File: src/rtl/tone_period_encoder_if.sv
// Tone input and recognition results exchanged between the encoder and its user.
interface tone_period_encoder_if;
  logic       tone_in;
  logic [3:0] tone;
  logic       tone_valid;
  logic       new_tone;
  logic       no_tone;
  logic [9:0] meas_value;

  // master drives the tone and consumes results; slave is the encoder
  modport master (output tone_in, input tone, tone_valid, new_tone, no_tone, meas_value);
  modport slave  (input tone_in, output tone, tone_valid, new_tone, no_tone, meas_value);
endinterface

File: src/rtl/tone_period_encoder.sv
// Measures the half-period of a square-wave tone in prescaler ticks, finds the
// nearest entry in the 16-entry tone prescale table with a sequential search,
// and publishes the tone index once it has been seen on enough consecutive halves.
module tone_period_encoder #(
  parameter int TICK_DIV  = 64,
  parameter int TOL       = 6,
  parameter int MATCH_CNT = 2,
  parameter int TIMEOUT   = 1023
) (
  input  logic                 clk,
  input  logic                 resetN,
  tone_period_encoder_if.slave bus
);
  localparam int DIV_W = (TICK_DIV > 1) ? $clog2(TICK_DIV) : 1;

  // Element 0 is the rightmost entry.
  localparam logic [15:0][9:0] TONE_TABLE = {
    10'h1BB, 10'h18B, 10'h175, 10'h14C, 10'h128, 10'h117, 10'h0F9, 10'h0DD,
    10'h2EA, 10'h2C0, 10'h299, 10'h273, 10'h250, 10'h22F, 10'h20F, 10'h1F2};

  typedef enum logic [1:0] {ARM, MEASURE, SEARCH} state_e;

  typedef struct packed {
    logic [10:0] diff;
    logic [3:0]  idx;
  } best_t;

  logic             sync1_q, sync2_q, prev_q, edge_q;
  logic [DIV_W-1:0] div_q;
  logic [9:0]       hp_q, hp_d, meas_q;
  logic             tick, tmo;

  state_e      state_q;
  logic [3:0]  idx_q;
  best_t       best_q, best_d;
  logic        drop_q;
  logic [3:0]  cand_q;
  logic [2:0]  cnt_q, cnt_d;
  logic [3:0]  tone_q;
  logic        valid_q, new_q, no_tone_q;
  logic [10:0] entry, meas_ext, diff;
  logic        hit;

  // Two-flop synchroniser, then a registered both-edge detector.
  always_ff @(posedge clk or negedge resetN) begin
    if (!resetN) begin
      sync1_q <= 1'b0;
      sync2_q <= 1'b0;
      prev_q  <= 1'b0;
      edge_q  <= 1'b0;
    end else begin
      sync1_q <= bus.tone_in;
      sync2_q <= sync1_q;
      prev_q  <= sync2_q;
      edge_q  <= sync2_q ^ prev_q;
    end
  end

  assign tick = (div_q == DIV_W'(TICK_DIV - 1));
  assign hp_d = (tick && hp_q != 10'h3FF) ? hp_q + 10'd1 : hp_q;
  // Fires on the single tick where hp arrives at TIMEOUT; saturation keeps it one-shot.
  assign tmo  = tick && (hp_q == 10'(TIMEOUT - 1));

  // Tick divider and half-period counter, both restarted by every edge. A tick
  // coinciding with the edge is included in the captured value.
  always_ff @(posedge clk or negedge resetN) begin
    if (!resetN) begin
      div_q  <= '0;
      hp_q   <= '0;
      meas_q <= '0;
    end else if (edge_q) begin
      div_q  <= '0;
      hp_q   <= '0;
      meas_q <= hp_d;
    end else begin
      div_q  <= tick ? '0 : div_q + DIV_W'(1);
      hp_q   <= hp_d;
    end
  end

  // One table entry per SEARCH cycle; strict compare keeps the lower index on ties.
  always_comb begin
    entry    = {1'b0, TONE_TABLE[idx_q]};
    meas_ext = {1'b0, meas_q};
    diff     = (meas_ext >= entry) ? meas_ext - entry : entry - meas_ext;
    best_d   = best_q;
    if (idx_q == 4'd0 || diff < best_q.diff) begin
      best_d.diff = diff;
      best_d.idx  = idx_q;
    end
    hit   = (best_d.diff <= 11'(TOL));
    cnt_d = 3'd1;
    if (best_d.idx == cand_q)
      cnt_d = (cnt_q == 3'd7) ? cnt_q : cnt_q + 3'd1;
  end

  // Control FSM with registered results; evaluation happens on the 16th search cycle.
  always_ff @(posedge clk or negedge resetN) begin
    if (!resetN) begin
      state_q   <= ARM;
      idx_q     <= '0;
      best_q    <= '0;
      drop_q    <= 1'b0;
      cand_q    <= '0;
      cnt_q     <= '0;
      tone_q    <= '0;
      valid_q   <= 1'b0;
      new_q     <= 1'b0;
      no_tone_q <= 1'b1;
    end else begin
      new_q <= 1'b0;
      case (state_q)
        ARM: begin
          if (edge_q) begin
            state_q <= MEASURE;
          end else if (tmo) begin
            valid_q   <= 1'b0;
            no_tone_q <= 1'b1;
            cnt_q     <= '0;
          end
        end
        MEASURE: begin
          if (edge_q) begin
            state_q <= SEARCH;
            idx_q   <= '0;
            drop_q  <= 1'b0;
          end else if (tmo) begin
            valid_q   <= 1'b0;
            no_tone_q <= 1'b1;
            cnt_q     <= '0;
            state_q   <= ARM;
          end
        end
        SEARCH: begin
          best_q <= best_d;
          idx_q  <= idx_q + 4'd1;
          // An edge mid-search invalidates the running result and the streak.
          if (edge_q) begin
            drop_q <= 1'b1;
            cnt_q  <= '0;
          end
          if (idx_q == 4'd15) begin
            state_q <= MEASURE;
            if (drop_q || edge_q) begin
              cnt_q <= '0;
            end else if (hit) begin
              cand_q <= best_d.idx;
              cnt_q  <= cnt_d;
              if (cnt_d >= 3'(MATCH_CNT)) begin
                tone_q    <= best_d.idx;
                valid_q   <= 1'b1;
                no_tone_q <= 1'b0;
                new_q     <= !valid_q || (tone_q != best_d.idx);
              end
            end else begin
              cnt_q     <= '0;
              valid_q   <= 1'b0;
              no_tone_q <= 1'b1;
            end
          end
        end
        default: state_q <= ARM;
      endcase
    end
  end

  assign bus.tone       = tone_q;
  assign bus.tone_valid = valid_q;
  assign bus.new_tone   = new_q;
  assign bus.no_tone    = no_tone_q;
  assign bus.meas_value = meas_q;
endmodule

File: src/flat_wrapper.sv
// flat-port wrapper written by rule: the top's interface ports become plain ports
module tone_period_encoder_flat 
#(
  parameter int TICK_DIV  = 64,
  parameter int TOL       = 6,
  parameter int MATCH_CNT = 2,
  parameter int TIMEOUT   = 1023
)
  (clk, resetN, bus_tone_in, bus_tone, bus_tone_valid, bus_new_tone, bus_no_tone, bus_meas_value);
  tone_period_encoder_if bus_i ();
  input  logic clk;
  input  logic resetN;
  input wire logic [$bits(bus_i.tone_in)-1:0] bus_tone_in;
  output wire logic [$bits(bus_i.tone)-1:0] bus_tone;
  output wire logic [$bits(bus_i.tone_valid)-1:0] bus_tone_valid;
  output wire logic [$bits(bus_i.new_tone)-1:0] bus_new_tone;
  output wire logic [$bits(bus_i.no_tone)-1:0] bus_no_tone;
  output wire logic [$bits(bus_i.meas_value)-1:0] bus_meas_value;
  assign bus_i.tone_in = bus_tone_in;
  assign bus_tone = bus_i.tone;
  assign bus_tone_valid = bus_i.tone_valid;
  assign bus_new_tone = bus_i.new_tone;
  assign bus_no_tone = bus_i.no_tone;
  assign bus_meas_value = bus_i.meas_value;
  tone_period_encoder #(.TICK_DIV(TICK_DIV), .TOL(TOL), .MATCH_CNT(MATCH_CNT), .TIMEOUT(TIMEOUT)) u_core (.clk(clk), .resetN(resetN), .bus(bus_i));
endmodule
File: config.mk
export PLATFORM = asap7
export DESIGN_NAME = tone_period_encoder_flat
export DESIGN_NICKNAME = d
export VERILOG_FILES = /design/src/rtl/tone_period_encoder_if.sv /design/src/rtl/tone_period_encoder.sv /design/src/flat_wrapper.sv
export SDC_FILE = /design/constraint.sdc
export NUM_CORES = 1
export LEC_CHECK = 0
export BUFFER_PORTS_ARGS = -buffer_cell BUFx2_ASAP7_75t_R
export CORE_ASPECT_RATIO = 1.1
export CORE_MARGIN = 1
export CORE_UTILIZATION = 25
export CORNER = TC
export DETAILED_ROUTE_END_ITERATION = 10
export GPL_ROUTABILITY_DRIVEN = 1
export PLACE_DENSITY_LB_ADDON = 0.25
export SLEW_MARGIN = 40
export SYNTH_ARGS = -nofsm -noshare
export SYNTH_HDL_FRONTEND = slang
export SYNTH_SLANG_ARGS = --single-unit
File: constraint.sdc
# times in ps, capacitances in fF
create_clock -name clk -period 1155 [get_ports clk]
set_input_delay 173.25 -clock clk [delete_from_list [all_inputs] [get_ports clk]]
set_output_delay 173.25 -clock clk [all_outputs]
set_load 2 [all_outputs]
# After elaboration in Yosys (flattened, before gate mapping)
# Memory sizes are Yosys's and may differ from the RTL's.
# Cells that the tools add are included.
dict set report op_classes {
  add_sub_neg 6
  order_cmp 5
  eq_ne 19
  n_mux 45
  bitwise 2
  n_reduce_logical 18
}
# cell n
set op_table {}
lappend op_table {{10-bit two-way mux} 3}
lappend op_table {{3-bit two-way mux} 8}
lappend op_table {{10-bit by 10-bit subtractor with 11-bit output} 2}
lappend op_table {{1-bit two-way mux} 19}
lappend op_table {{15-bit two-way mux} 1}
lappend op_table {{6-bit two-way mux} 2}
lappend op_table {{11-bit by 3-bit less-or-equal comparator with 1-bit output, second input constant} 1}
lappend op_table {{11-bit < comparator} 1}
lappend op_table {{11-bit two-way mux} 1}
lappend op_table {{10-bit by 1-bit adder with 10-bit output, second input constant} 1}
lappend op_table {{10-bit == test, second input constant} 1}
lappend op_table {{10-bit greater-or-equal comparator} 1}
lappend op_table {{10-bit inequality test, second input constant} 1}
lappend op_table {{2-bit by 1-bit inequality test with 1-bit output, second input constant} 5}
lappend op_table {{2-bit two-way mux} 4}
lappend op_table {{4-bit one-hot mux with 2 select lines} 1}
lappend op_table {{4-bit AND reduction} 2}
lappend op_table {{6-bit by 1-bit adder with 6-bit output, second input constant} 1}
lappend op_table {{6-bit == test, second input constant} 1}
lappend op_table {{3-bit by 1-bit inequality test with 1-bit output, second input constant} 2}
lappend op_table {{1-bit one-hot mux with 2 select lines} 3}
lappend op_table {{2-bit one-hot mux with 3 select lines} 1}
lappend op_table {{3-bit one-hot mux with 2 select lines} 1}
lappend op_table {{3-bit AND reduction} 2}
lappend op_table {{other kinds (25)} 30}
dict set report word_totals {
  regBits 66
  mem_bits_ro 160
  out_inout_bits 17
  wordCells 114
  memories 1
}
# name words width read_ports rd_clocked_by_memory_dff write_ports line
set mem_list {}
lappend mem_list {{(name not given)} 16 10 1 0 0 tone_period_encoder.sv:83} ;# entry = {1'b0, TONE_TABLE[idx_q]};

# Depth between registers and ports, before layout
# Gate-level depths: netlist (run 1).
dict set report logic_depth {
  word_depth 15
  depth_mapped 21
}

# Worst setup path after synthesis (run 1)
# No wires, ideal clock.
dict set report synth_path {
  path_type {register to register}
  start {reg u_core.idx_q[2]}
  end {reg u_core.tone_q[0], in the netlist u_core.bus.tone[0]}
  setup_time_ps 26.9
  arrival_ps 673.4
  path_slack_ps 454.7
  path_stages_with_launch 20
  path_buffers 3
  period_less_slack_ps 700.3
  cell_sequence {DFFASRHQNx1 -> BUFx4f -> OR2x2 -> OA211x2 -> OA221x2 -> NOR2x1 -> AOI211x1 -> OR3x1 -> AO32x1 -> AO211x2 -> OA211x2 -> BUFx6f -> XNOR2x1 -> AO211x2 -> AO21x1 -> AO21x1 -> OR4x2 -> BUFx4f -> OR4x1 -> OAI21x1}
}
dict set report synth_between {
  elab_chain_cells 11
  word_cells_on_any_way 16
  classes_between {add/sub (2); order compare (4); eq/ne (2); mux (4); reduce/logical (3); memory (1)}
}
# element line
set synth_lines {}
lappend synth_lines {{from (decl)} tone_period_encoder.sv:34} ;# logic [3:0] idx_q;
lappend synth_lines {{from (signal assigned)} tone_period_encoder.sv:136} ;# idx_q <= idx_q + 4'd1;
lappend synth_lines {{memory 16 x 10 bit} -}
lappend synth_lines {{10-bit two-way mux (implied by the code)} tone_period_encoder.sv:83}
lappend synth_lines {{10-bit by 10-bit subtractor with 11-bit output or 10-bit greater-or-equal comparator (tied branches)} tone_period_encoder.sv:85} ;# diff = (meas_ext >= entry) ? meas_ext - entry : entry - meas_ext;
lappend synth_lines {{11-bit two-way mux} tone_period_encoder.sv:85}
lappend synth_lines {{11-bit < comparator} tone_period_encoder.sv:87} ;# if (idx_q == 4'd0 || diff < best_q.diff) begin
lappend synth_lines {{1-bit logical OR} tone_period_encoder.sv:87}
lappend synth_lines {{15-bit two-way mux} tone_period_encoder.sv:87}
lappend synth_lines {{4-bit == test} tone_period_encoder.sv:93} ;# if (best_d.idx == cand_q)
lappend synth_lines {{3-bit two-way mux} tone_period_encoder.sv:93}
lappend synth_lines {{3-bit by 2-bit greater-or-equal comparator with 1-bit output} tone_period_encoder.sv:149} ;# if (cnt_d >= 3'(MATCH_CNT)) begin
lappend synth_lines {{5-bit AND reduction (no line)} -}
lappend synth_lines {{to (signal assigned)} tone_period_encoder.sv:150} ;# tone_q <= best_d.idx;
lappend synth_lines {{to (decl)} tone_period_encoder.sv:39} ;# logic [3:0] tone_q;
# Several ways; a longest one is shown, not always the timed one. The select of a mux whose other input is x is not followed.
# A chain may end at the register's enable or synchronous reset.

# Final worst setup path (run 1)
dict set report layout_path {
  start {reg u_core.idx_q[3]}
  end {reg u_core.cnt_q[2]}
}
dict set report layout_between {
  elab_chain_cells 13
  word_cells_on_any_way 20
  classes_between {add/sub (2); order compare (3); eq/ne (3); mux (8); reduce/logical (3); memory (1)}
}
# element line
set layout_lines {}
lappend layout_lines {{parallel branches: the longest is 13 deep, another holds 10-bit by 10-bit subtractor with 11-bit output} -}
lappend layout_lines {{to (signal assigned)} tone_period_encoder.sv:148} ;# cnt_q <= cnt_d;
lappend layout_lines {{to (decl)} tone_period_encoder.sv:38} ;# logic [2:0] cnt_q, cnt_d;
# Parallel ways; which one is timed is not known. The select of a mux whose other input is x is not followed.

==> metrics, run 1 <==
Synth area leaders=DFFASRHQNx1, AO21x1, OA21x2; cell area after synthesis=90.9 sq um; first-pass iteration count of the detailed router=4; Distinct cells, synth=48; GPL Wtd Cong=0.572; initial core utilization=0.254; final hold vios=0; P&R area growth vs syn=8.73%; via count=6,962; slowest CP cell=OR5x1; nets=771; fraction of registers with async set/reset=1.00; mean post-synth cell area=0.128 sq um; Synth Instances=709; PortBufs=19; most frequent cell after synthesis=AO21x1; critical path type=reg2reg; # rows=73; register bit count reported by yosys=65; worst vdd ir=1120 uV; area leader, netlist=DFFASRHQNx1; crit-path max cell delay=80 ps; Worst-Skew Late Latency=67 ps; CTS tree=done; Least-Margin Pin Slew=179 ps; Crit. End Element=register; fraction of layout cells with a size suffix above 1=0.353; GRT busiest layer=M2; clk buf depth=2; TNS Setup=0 ps; Vias/cell=7.58; Final Skew=4.95 ps; Die W=20.2 um; Total GRT Usage=0.0585; unrepaired setup endpoints after global routing=no; Routed Antenna Nets=0; Max Cap Viol=0; top cell type's share of synthesized area=0.271; die area=444 sq um; clock slew at reported path FFs=27 ps; sequential element share of the synthesized area=0.271; I/O pins=20; post-CTS sizing=0; top cells by count, synth=AO21x1, DFFASRHQNx1, AND2x2, OA21x2, AND3x1; Final setup viols=0; first-pass GRT wire length=3.33 mm; Startpoint Class=register; pins over their slew limit=0; Max-Slew Margin vs Limit=0.442; Core Region=358 sq um; Worst Path Max Fanout=43; GR Layer Usage M4=0.0104; Arrival @ worst endpoint=941 ps; Max Fclk=1120 MHz; Final WS setup=262 ps; H-Tree Depth=3; Leak Pwr=0.0783 uW; grt total ovfl=0; drt initial violations=157; HPWL after DPL=1.62 mm; CTS Root Cell=BUFx4; outcome=complete, no violations; # clock sinks=65; WL final=2.17 mm; CP Data Required Time=1204 ps; total CTS buffers=9; Synth warnings=1; post-place setup slack=240 ps; most frequent CP cell=AO211x2; pwr dens=5640 mW/mm^2; Post-CTS Setup Bufs=0; DRC errors left=0; M2 Use GR=0.143; CP cell instances=BUFx3 > INVx1 > BUFx4f > BUFx6f > OR4x1 > AO33x2 > NOR2x1 > AO211x2 > AO21x1 > AO32x1 > AO211x2 > OA211x2 > XNOR2x1 > AO211x2 > AO21x1 > AOI21x1 > OR5x1 > OR4x1 > AOI22x1; vias in the first global route=6,060; pin count of the biggest net entering global routing=53; DIE HEIGHT=22.0 um; Worst Hold Class=reg2reg; M3 Track Usage GR=0.119; # diodes=0; Routed WL per cell=2.36 um; Post-CTS Hold Buffers=0; Primary FF master, synth=DFFASRHQNx1; Tcrit/Tclk final=0.773; post-layout min period=893 ps
per-stage QoR:
stage                     cell area (sq um)  std cells  hold WS (ps)  total power [uW]   util
after global placement                 96.0        899          47.2               509  0.268
after CTS                              98.0        915          46.4               557  0.274
after global routing                   98.8        919          46.9               580  0.276
after floorplan                        93.7        773          46.6               475      -
after detailed placement               96.0        899          47.8               507  0.268
final                                  98.8        919          45.9               558  0.276
power breakdown:
part	leakage (uW)	total, uW	internal [uW]	switching (uW)
clock	0.00202	49.9	18.0	31.9
combinational	0.0661	431	199	232
sequential	0.0102	76.7	63.6	13.0
total	0.0783	558	281	277
layout make-up:
class                      instances  area (sq um)
fill                            1652           259
multi-input combinational        550          60.1
sequential                        65          24.6
tap                              146          4.26
tie                               65          2.84
timing repair buffer              30          2.81
inverter                          47          2.10
clock inverter                     7          1.12
clock buffer                       9         0.919
registers in the layout, summed over array words and instances (netlist names), 2 cells and up:
name and flops:
u_core.best_q 14, u_core.hp_q 10, u_core.bus.tone 4, u_core.idx_q 4, u_core.cnt_q 3, u_core.div_q 6, u_core.bus.meas_value 10, u_core.state_q 2
u_core.cand_q 4
worst paths after layout:
path,startpoint,endpoint,slack [ps],cells after the start
setup / recovery,u_core.idx_q[3]$_DFFE_PN0P_,u_core.cnt_q[2]$_DFFE_PN0P_,262,19
hold / removal,u_core.sync1_q$_DFF_PN0_,u_core.sync2_q$_DFF_PN0_,46,1
setup reg to reg,u_core.idx_q[3]$_DFFE_PN0P_,u_core.cnt_q[2]$_DFFE_PN0P_,262,19
hold reg to reg,u_core.sync1_q$_DFF_PN0_,u_core.sync2_q$_DFF_PN0_,46,1
max in group asynchronous,resetN,u_core.bus.no_tone$_DFFE_PN1P_,892,4
min in group asynchronous,resetN,u_core.hp_q[5]$_DFF_PN0_,105,1
metal layers:
layer | wire length (um) | up-vias | share of wire
M5 | 34 | 0 | 0.016
M7 | 0 | - | 0
M4 | 118 | 32 | 0.054
M3 | 1070 | 279 | 0.49
M1 | - | 2624 | -
M2 | 951 | 4027 | 0.44
M6 | 0 | 0 | 0
cell usage in the layout, fill, tap and decap left out, types with 9 or more instances in the layout:
master       instances
TIEHIx1             65
DFFASRHQNx1         65
NOR2x1              29
NAND2x1             27
OA211x2             20
OR4x1               19
OA21x2              52
XOR2x2              10
INVx1               44
XNOR2x2             26
BUFx4                9
OR3x1               33
AO21x1              67
AND3x1              50
OAI21x1             19
BUFx2               19
OR2x2               30
AOI21x1             14
AND2x2              55
AO221x1             10
logic make-up (layout without fill, tap and decap cells):
kind of cell,after synthesis,in the layout,synth area share
other,1,65,0.000481
xor gates and xnor gates,37,37,0.0654
DFF,65,65,0.271
and+or+nand+nor,272,272,0.280
AOI/OAI and AO/OA,237,237,0.311
buffers and inverters,93,93,0.0669
adders and majority gates,4,4,0.00577
critical path, delay by kind of cell (launching register included):
| family | cells | cell delay [ps] |
|---|---|---|
| buffers and inverters | 4 | 182 |
| and+or+nand+nor | 4 | 189 |
| AOI/OAI and AO/OA | 10 | 408 |
| xor gates and xnor gates | 1 | 28 |
| DFF | 1 | 57 |
No activity file was read; power rests on OpenSTA's default activity.
==> inputs of run 2 (changes only) <==
==> constraint.sdc (replaced) <==
# times in ps, capacitances in fF
create_clock -name clk -period 930 [get_ports clk]
set_input_delay 139.5 -clock clk [delete_from_list [all_inputs] [get_ports clk]]
set_output_delay 139.5 -clock clk [all_outputs]
set_load 2 [all_outputs]
==> metrics, run 2 (same netlist as run 1, synthesis figures left out) <==
clk buf depth=2 (unchanged); die area=444 sq um (unchanged); Routed Antenna Nets=0 (unchanged); first-pass GRT wire length=3.34 mm (+0.36%); Leak Pwr=0.0783 uW (about the same); unrepaired setup endpoints after global routing=no; CTS tree=done; Worst-Skew Late Latency=65 ps (about the same); total CTS buffers=9 (unchanged); DP Cell Count=903 (+0.44%); GPL Wtd Cong=0.564 (-1.4%); CTS Root Cell=BUFx4; Tcrit/Tclk final=0.888 (+0.115); fillcell total=1,648 (-0.24%); CP cell instances=BUFx6f > INVx1 > BUFx3 > AND2x2 > AO21x1 > AND3x1 > NOR3x1 > AO21x1 > AO32x1 > AO211x2 > OA211x2 > XNOR2x1 > AO211x2 > AO21x1 > AO21x1 > OR4x2 > NOR3x2 > OA31x2; NetSw=337 uW (+22%); vias in the first global route=6,034 (-0.43%); register with the most flip-flops=u_core.best_q; first-pass iteration count of the detailed router=4 (unchanged); Max Fclk=1210 MHz (+8.1%); CP Data Required Time=977 ps (-227 ps); M3 routed wirelength=1.08 mm (+1.5%); Post-Layout Cell Count=921 (+0.22%); max FFs per register=14 (unchanged); Worst Hold Class=reg2reg; slowest CP cell=OR4x2; TNS Setup=0 ps (unchanged); Startpoint Class=register; Crit. End Element=register; most frequent CP cell=AO21x1; grt total ovfl=0 (unchanged); pwr dens=7050 mW/mm^2 (+25%); post-CTS sizing=0 (unchanged); commonest non-fill, non-tap cell in the layout=AO21x1; area occupied by multi-input gates=60.1 sq um (unchanged); initial core utilization=0.254 (unchanged); pin count of the biggest net entering global routing=45 (-15%); Post-CTS Hold Buffers=0 (unchanged); WL final=2.19 mm (+0.87%); # diodes=0 (unchanged); fraction of layout cells with a size suffix above 1=0.355 (+0.00167); Total GRT Usage=0.0594 (+0.000938); most frequent cells in the layout=AO21x1, DFFASRHQNx1, TIEHIx1; DIE HEIGHT=22.0 um (unchanged); CP bufs+invs=3 (-1); pins over their slew limit=0 (unchanged); nets=773 (+0.26%); Arrival @ worst endpoint=873 ps (-68 ps); Clk network pwr share=0.089 (about the same); internal power=356 uW (+27%); post-layout min period=826 ps (-66.6 ps); # rows=73 (unchanged); sw frac=0.486 (-0.00998); worst hold slack=46.1 ps (+0.178 ps); I/O pins=20 (unchanged); PortBufs=19 (unchanged); M2 wire length=954 um (+0.32%); Reg power frac=0.138 (about the same); H-Tree Depth=3 (unchanged); HPWL after DPL=1.65 mm (+2.0%); Vias/cell=7.59 (+0.13%); Post-CTS Setup Bufs=0 (unchanged); Routed WL per cell=2.38 um (+0.66%); crit-path leading delay family=compound AO/OA/AOI/OAI gates; outcome=complete, no violations; Comb power frac=0.772 (about the same); Max Cap Viol=0 (unchanged); crit-path max cell delay=72 ps (-8 ps); Worst Path Max Fanout=39 (-9.3%); critical path type=reg2reg; Core Region=358 sq um (unchanged); # clock sinks=65 (unchanged); DRC errors left=0 (unchanged); final hold vios=0 (unchanged); M4 Routed Length=128 um (+8.5%); register area=24.6 sq um (unchanged); Final setup viols=0 (unchanged); Final Skew=4.46 ps (-0.495 ps); Die W=20.2 um (unchanged); Least-Margin Pin Slew=159 ps (-19.4 ps); worst vdd ir=1330 uV (+19%); clock slew at reported path FFs=24 ps (-3 ps); Max-Slew Margin vs Limit=0.502 (+0.0606); P&R area growth vs syn=8.28%; drt initial violations=148 (-5.7%); via count=6,986 (+0.34%)
==> run 2: power by group through the flow <==
stage	logic, uW	clock network, uW	registers (uW)
final	536	62.0	96.1
after global routing	562	66.2	97.2
after CTS	536	63.6	95.9
after detailed placement	535	0	97.8
after global placement	535	0	99.1
after floorplan	498	0	92.3
==> run 2: final timing paths <==
kind / end / from / slack [ps] / depth (start not counted)
max reg2reg: u_core.bus.new_tone$_DFF_PN0_ / u_core.idx_q[0]$_DFFE_PN0P_ / 104 / 18
min in group asynchronous: u_core.bus.meas_value[6]$_DFFE_PN0P_ / resetN / 85 / 1
min reg2reg: u_core.sync2_q$_DFF_PN0_ / u_core.sync1_q$_DFF_PN0_ / 46 / 1
max in group asynchronous: u_core.bus.no_tone$_DFFE_PN1P_ / resetN / 693 / 2
max: u_core.bus.new_tone$_DFF_PN0_ / u_core.idx_q[0]$_DFFE_PN0P_ / 104 / 18
min: u_core.sync2_q$_DFF_PN0_ / u_core.sync1_q$_DFF_PN0_ / 46 / 1
==> run 2: through the flow <==
step	instance area (sq um)	util	power (uW)	worst slack, ps
4_1_cts	98.2	0.275	696	109
5_1_grt	98.4	0.275	725	80.9
3_5_place_dp	96.4	0.270	633	107
3_3_place_gp	96.1	0.269	634	115
6_report	98.4	0.275	694	104
2_1_floorplan	93.7	-	590	230
==> run 2: final cells by class <==
type / instances / area share
clock buffer: 13 / 0.0147
clock inverter: 3 / 0.00281
inverter: 47 / 0.0213
multi-input combinational: 550 / 0.611
sequential: 65 / 0.250
tap: 146 / 0.0433
tie: 65 / 0.0289
timing repair buffer: 32 / 0.0277
==> run 2: per-layer routing <==
layer / vias to the layer above / global-route usage / share of wire
M6: 0 / 0 / 0
M1: 2628 / - / -
M2: 4022 / 0.149 / 0.44
M4: 33 / 0.0105 / 0.058
M3: 301 / 0.119 / 0.49
M5: 2 / 0.00953 / 0.010
M7: - / 0 / 0
==> inputs of run 3 (changes only) <==
--- a/config.mk
+++ b/config.mk
@@ -5,6 +5,7 @@
 export SDC_FILE = /design/constraint.sdc
 export NUM_CORES = 1
 export LEC_CHECK = 0
+export ABC_AREA = 1
 export BUFFER_PORTS_ARGS = -buffer_cell BUFx2_ASAP7_75t_R
 export CORE_ASPECT_RATIO = 1.1
 export CORE_MARGIN = 1
==> metrics, run 3 <==
Tcrit/Tclk final=0.941 (+0.0528); fraction of layout cells with a size suffix above 1=0.181 (-0.174); clock slew at reported path FFs=22 ps (-2 ps); register with the most flip-flops=u_core.best_q; PortBufs=19 (unchanged); internal reg-to-reg setup slack=55 ps (-49 ps); Leak Pwr=0.0715 uW (-8.7%); first-pass iteration count of the detailed router=3 (-1); DIE HEIGHT=21.7 um (-1.4%); register area=24.6 sq um (unchanged); post-layout util=0.284 (+0.00860); M2 wire length=730 um (-23%); top cell type's share of synthesized area=0.280 (+0.00861); Startpoint Class=register; CP Data Required Time=989 ps (+12 ps); # clock sinks=65 (unchanged); final hold vios=0 (unchanged); drt initial violations=50 (-66%); sequential element share of the synthesized area=0.280 (+0.00861); P&R area growth vs syn=11.6%; Crit. End Element=register; CTS Root Cell=BUFx4; Routed WL per cell=1.81 um (-24%); fillcell total=1,651 (+0.18%); Post-CTS Setup Bufs=0 (unchanged); Max Fclk=1140 MHz (-5.6%); HPWL after DPL=1.47 mm (-11%); Primary FF master, synth=DFFASRHQNx1; R2R Path End=u_core.bus.no_tone$_DFFE_PN1P_; pin count of the biggest net entering global routing=27 (-40%); Die W=19.9 um (-1.4%); Max Cap Viol=0 (unchanged); R2R Path Start=u_core.idx_q[0]$_DFFE_PN0P_; GPL Wtd Cong=0.552 (-2.2%); die area=432 sq um (-2.8%); Worst Hold Class=reg2reg; Worst Path Max Fanout=12 (-69%); Final setup viols=0 (unchanged); Hold Path Cell Cnt=1 (unchanged); most frequent cell after synthesis=INVx1; cell area after synthesis=88.1 sq um (-3.1%); Vias/cell=6.08 (-20%); DRC errors left=0 (unchanged); max FFs per register=14 (unchanged); Post-CTS Hold Buffers=0 (unchanged); M3 routed wirelength=929 um (-14%); Final Skew=4.07 ps (-0.384 ps); grt total ovfl=0 (unchanged); # diodes=0 (unchanged); top cells by count, synth=INVx1, NAND2x1, NOR2x1, OAI21x1, DFFASRHQNx1; WL final=1.74 mm (-21%); pins over their slew limit=0 (unchanged); post-layout min period=875 ps (+49.1 ps); pwr dens=7580 mW/mm^2 (+7.5%); clk buf depth=2 (unchanged); CTS tree=done; register bit count reported by yosys=65 (unchanged); Synth Instances=721 (+1.7%); critical path type=reg2reg; outcome=complete, no violations; vias in the first global route=5,616 (-6.9%); Routed Antenna Nets=0 (unchanged); Worst setup startpoint=u_core.idx_q[0]$_DFFE_PN0P_; Arrival @ worst endpoint=934 ps (+61 ps); mean post-synth cell area=0.122 sq um (-4.7%); most frequent cells in the layout=INVx1, NAND2x1, NOR2x1; Distinct cells, synth=35 (-27%); Max-Slew Margin vs Limit=0.512 (+0.00987); critical path endpoint=u_core.bus.no_tone$_DFFE_PN1P_; fraction of registers with async set/reset=1.00 (unchanged); post-CTS sizing=0 (unchanged); first-pass GRT wire length=2.83 mm (-15%); area leader, netlist=DFFASRHQNx1; Worst-Skew Late Latency=65 ps (about the same); total CTS buffers=9 (unchanged); # rows=72 (-1.4%); via count=5,843 (-16%); Least-Margin Pin Slew=156 ps (-3.16 ps); area occupied by multi-input gates=55.3 sq um (-8.0%); nets=815 (+5.4%); I/O pins=20 (unchanged); Synth area leaders=DFFASRHQNx1, NAND2x1, OAI21x1; unrepaired setup endpoints after global routing=no; Core Region=346 sq um (-3.1%); worst-case reg-to-reg path depth=26 (+8); worst vdd ir=2590 uV (+95%); initial core utilization=0.254 (about the same); TNS Setup=0 ps (unchanged); commonest non-fill, non-tap cell in the layout=INVx1; M4 Routed Length=45 um (-65%); H-Tree Depth=3 (unchanged); Synth warnings=1 (unchanged); Total GRT Usage=0.0518 (-0.00759)
==> run 3: changes by cell type in the layout (fill, tap and decap cells not counted), sizes merged, moves of 34 or more <==
| cell | change |
|---|---|
| NAND2 | +97 |
| NOR2 | +61 |
| AOI21 | +34 |
| INV | +82 |
| OA21 | -39 |
| OAI21 | +52 |
| AND2 | -41 |
==> run 3: layout make-up <==
class                   count  share of cell area
clock buffers              14              0.0181
clock inverters             2             0.00193
inverters                 130              0.0595
multi-input cells         507               0.563
flip-flops and latches     65               0.251
well taps                 144              0.0427
tie cells                  65              0.0289
repair buffers             34              0.0354
==> run 3: report_power, final <==
part           internal (uW)  total (uW)  leakage [uW]  switching [uW]
combinational            200         580        0.0591             380
sequential              74.4        96.6       0.00983            22.1
clock                   36.5        68.2       0.00253            31.7
total                    311         745        0.0715             434
==> run 3: how the worst min path moves through the flow <==
stage / end / startpoint / slack [ps]
6_report: u_core.sync2_q$_DFF_PN0_ / u_core.sync1_q$_DFF_PN0_ / 47
5_1_grt: u_core.sync2_q$_DFF_PN0_ / u_core.sync1_q$_DFF_PN0_ / 48
4_1_cts: u_core.sync2_q$_DFF_PN0_ / u_core.sync1_q$_DFF_PN0_ / 47
3_5_place_dp: u_core.sync2_q$_DFF_PN0_ / u_core.sync1_q$_DFF_PN0_ / 48
3_3_place_gp: u_core.sync2_q$_DFF_PN0_ / u_core.sync1_q$_DFF_PN0_ / 49
2_1_floorplan: u_core.sync2_q$_DFF_PN0_ / u_core.sync1_q$_DFF_PN0_ / 47
==> run 3: logic make-up after synthesis <==
family / share of synthesized area
buffers and inverters: 0.0917
AO/OA/AOI/OAI: 0.235
AND/OR/NAND/NOR: 0.341
other: 0.000496
XOR/XNOR: 0.0528
flip-flops: 0.280
==> run 3: critical path, stage by stage, from the launching register on <==
cell and delay [ps]:
DFFASRHQNx1 118, OAI21x1 59, INVx1 21, NOR2x1 21, AOI21x1 24, OAI21x1 32, INVx1 16, NAND2x1 20
OAI21x1 16, AOI21x1 46, NAND2x2 40, NAND2x2 28, AOI21x1 20, NOR2x1 26, INVx2 13, AO21x1 24
AOI21x1 27, INVx1 17, OAI21x1 46, BUFx6f 40, OAI21x1 27, XOR2x2 44, NAND2x2 13, AOI211x1 60
NOR2x2 27, OAI21x1 21, NAND2x2 11
==> run 3: layer usage <==
metal  GRT usage  share of wire
M2         0.117           0.42
M3         0.110           0.54
M4        0.0106          0.026
M5        0.0134          0.017
M6             0              0
M7             0              0
==> run 3: per-stage QoR <==
| stage | total power (uW) | hold WS [ps] | cells | area, sq um | setup slack (ps) |
|---|---|---|---|---|---|
| final | 745 | 47.3 | 961 | 98.3 | 55.0 |
| after global placement | 683 | 49.5 | 939 | 95.1 | 66.1 |
| after floorplan | 638 | 46.6 | 785 | 90.9 | 198 |
| after global routing | 787 | 48.3 | 961 | 98.3 | 7.81 |
| after detailed placement | 685 | 48.2 | 945 | 96.4 | 62.1 |
| after CTS | 754 | 47.5 | 961 | 98.3 | 55.9 |
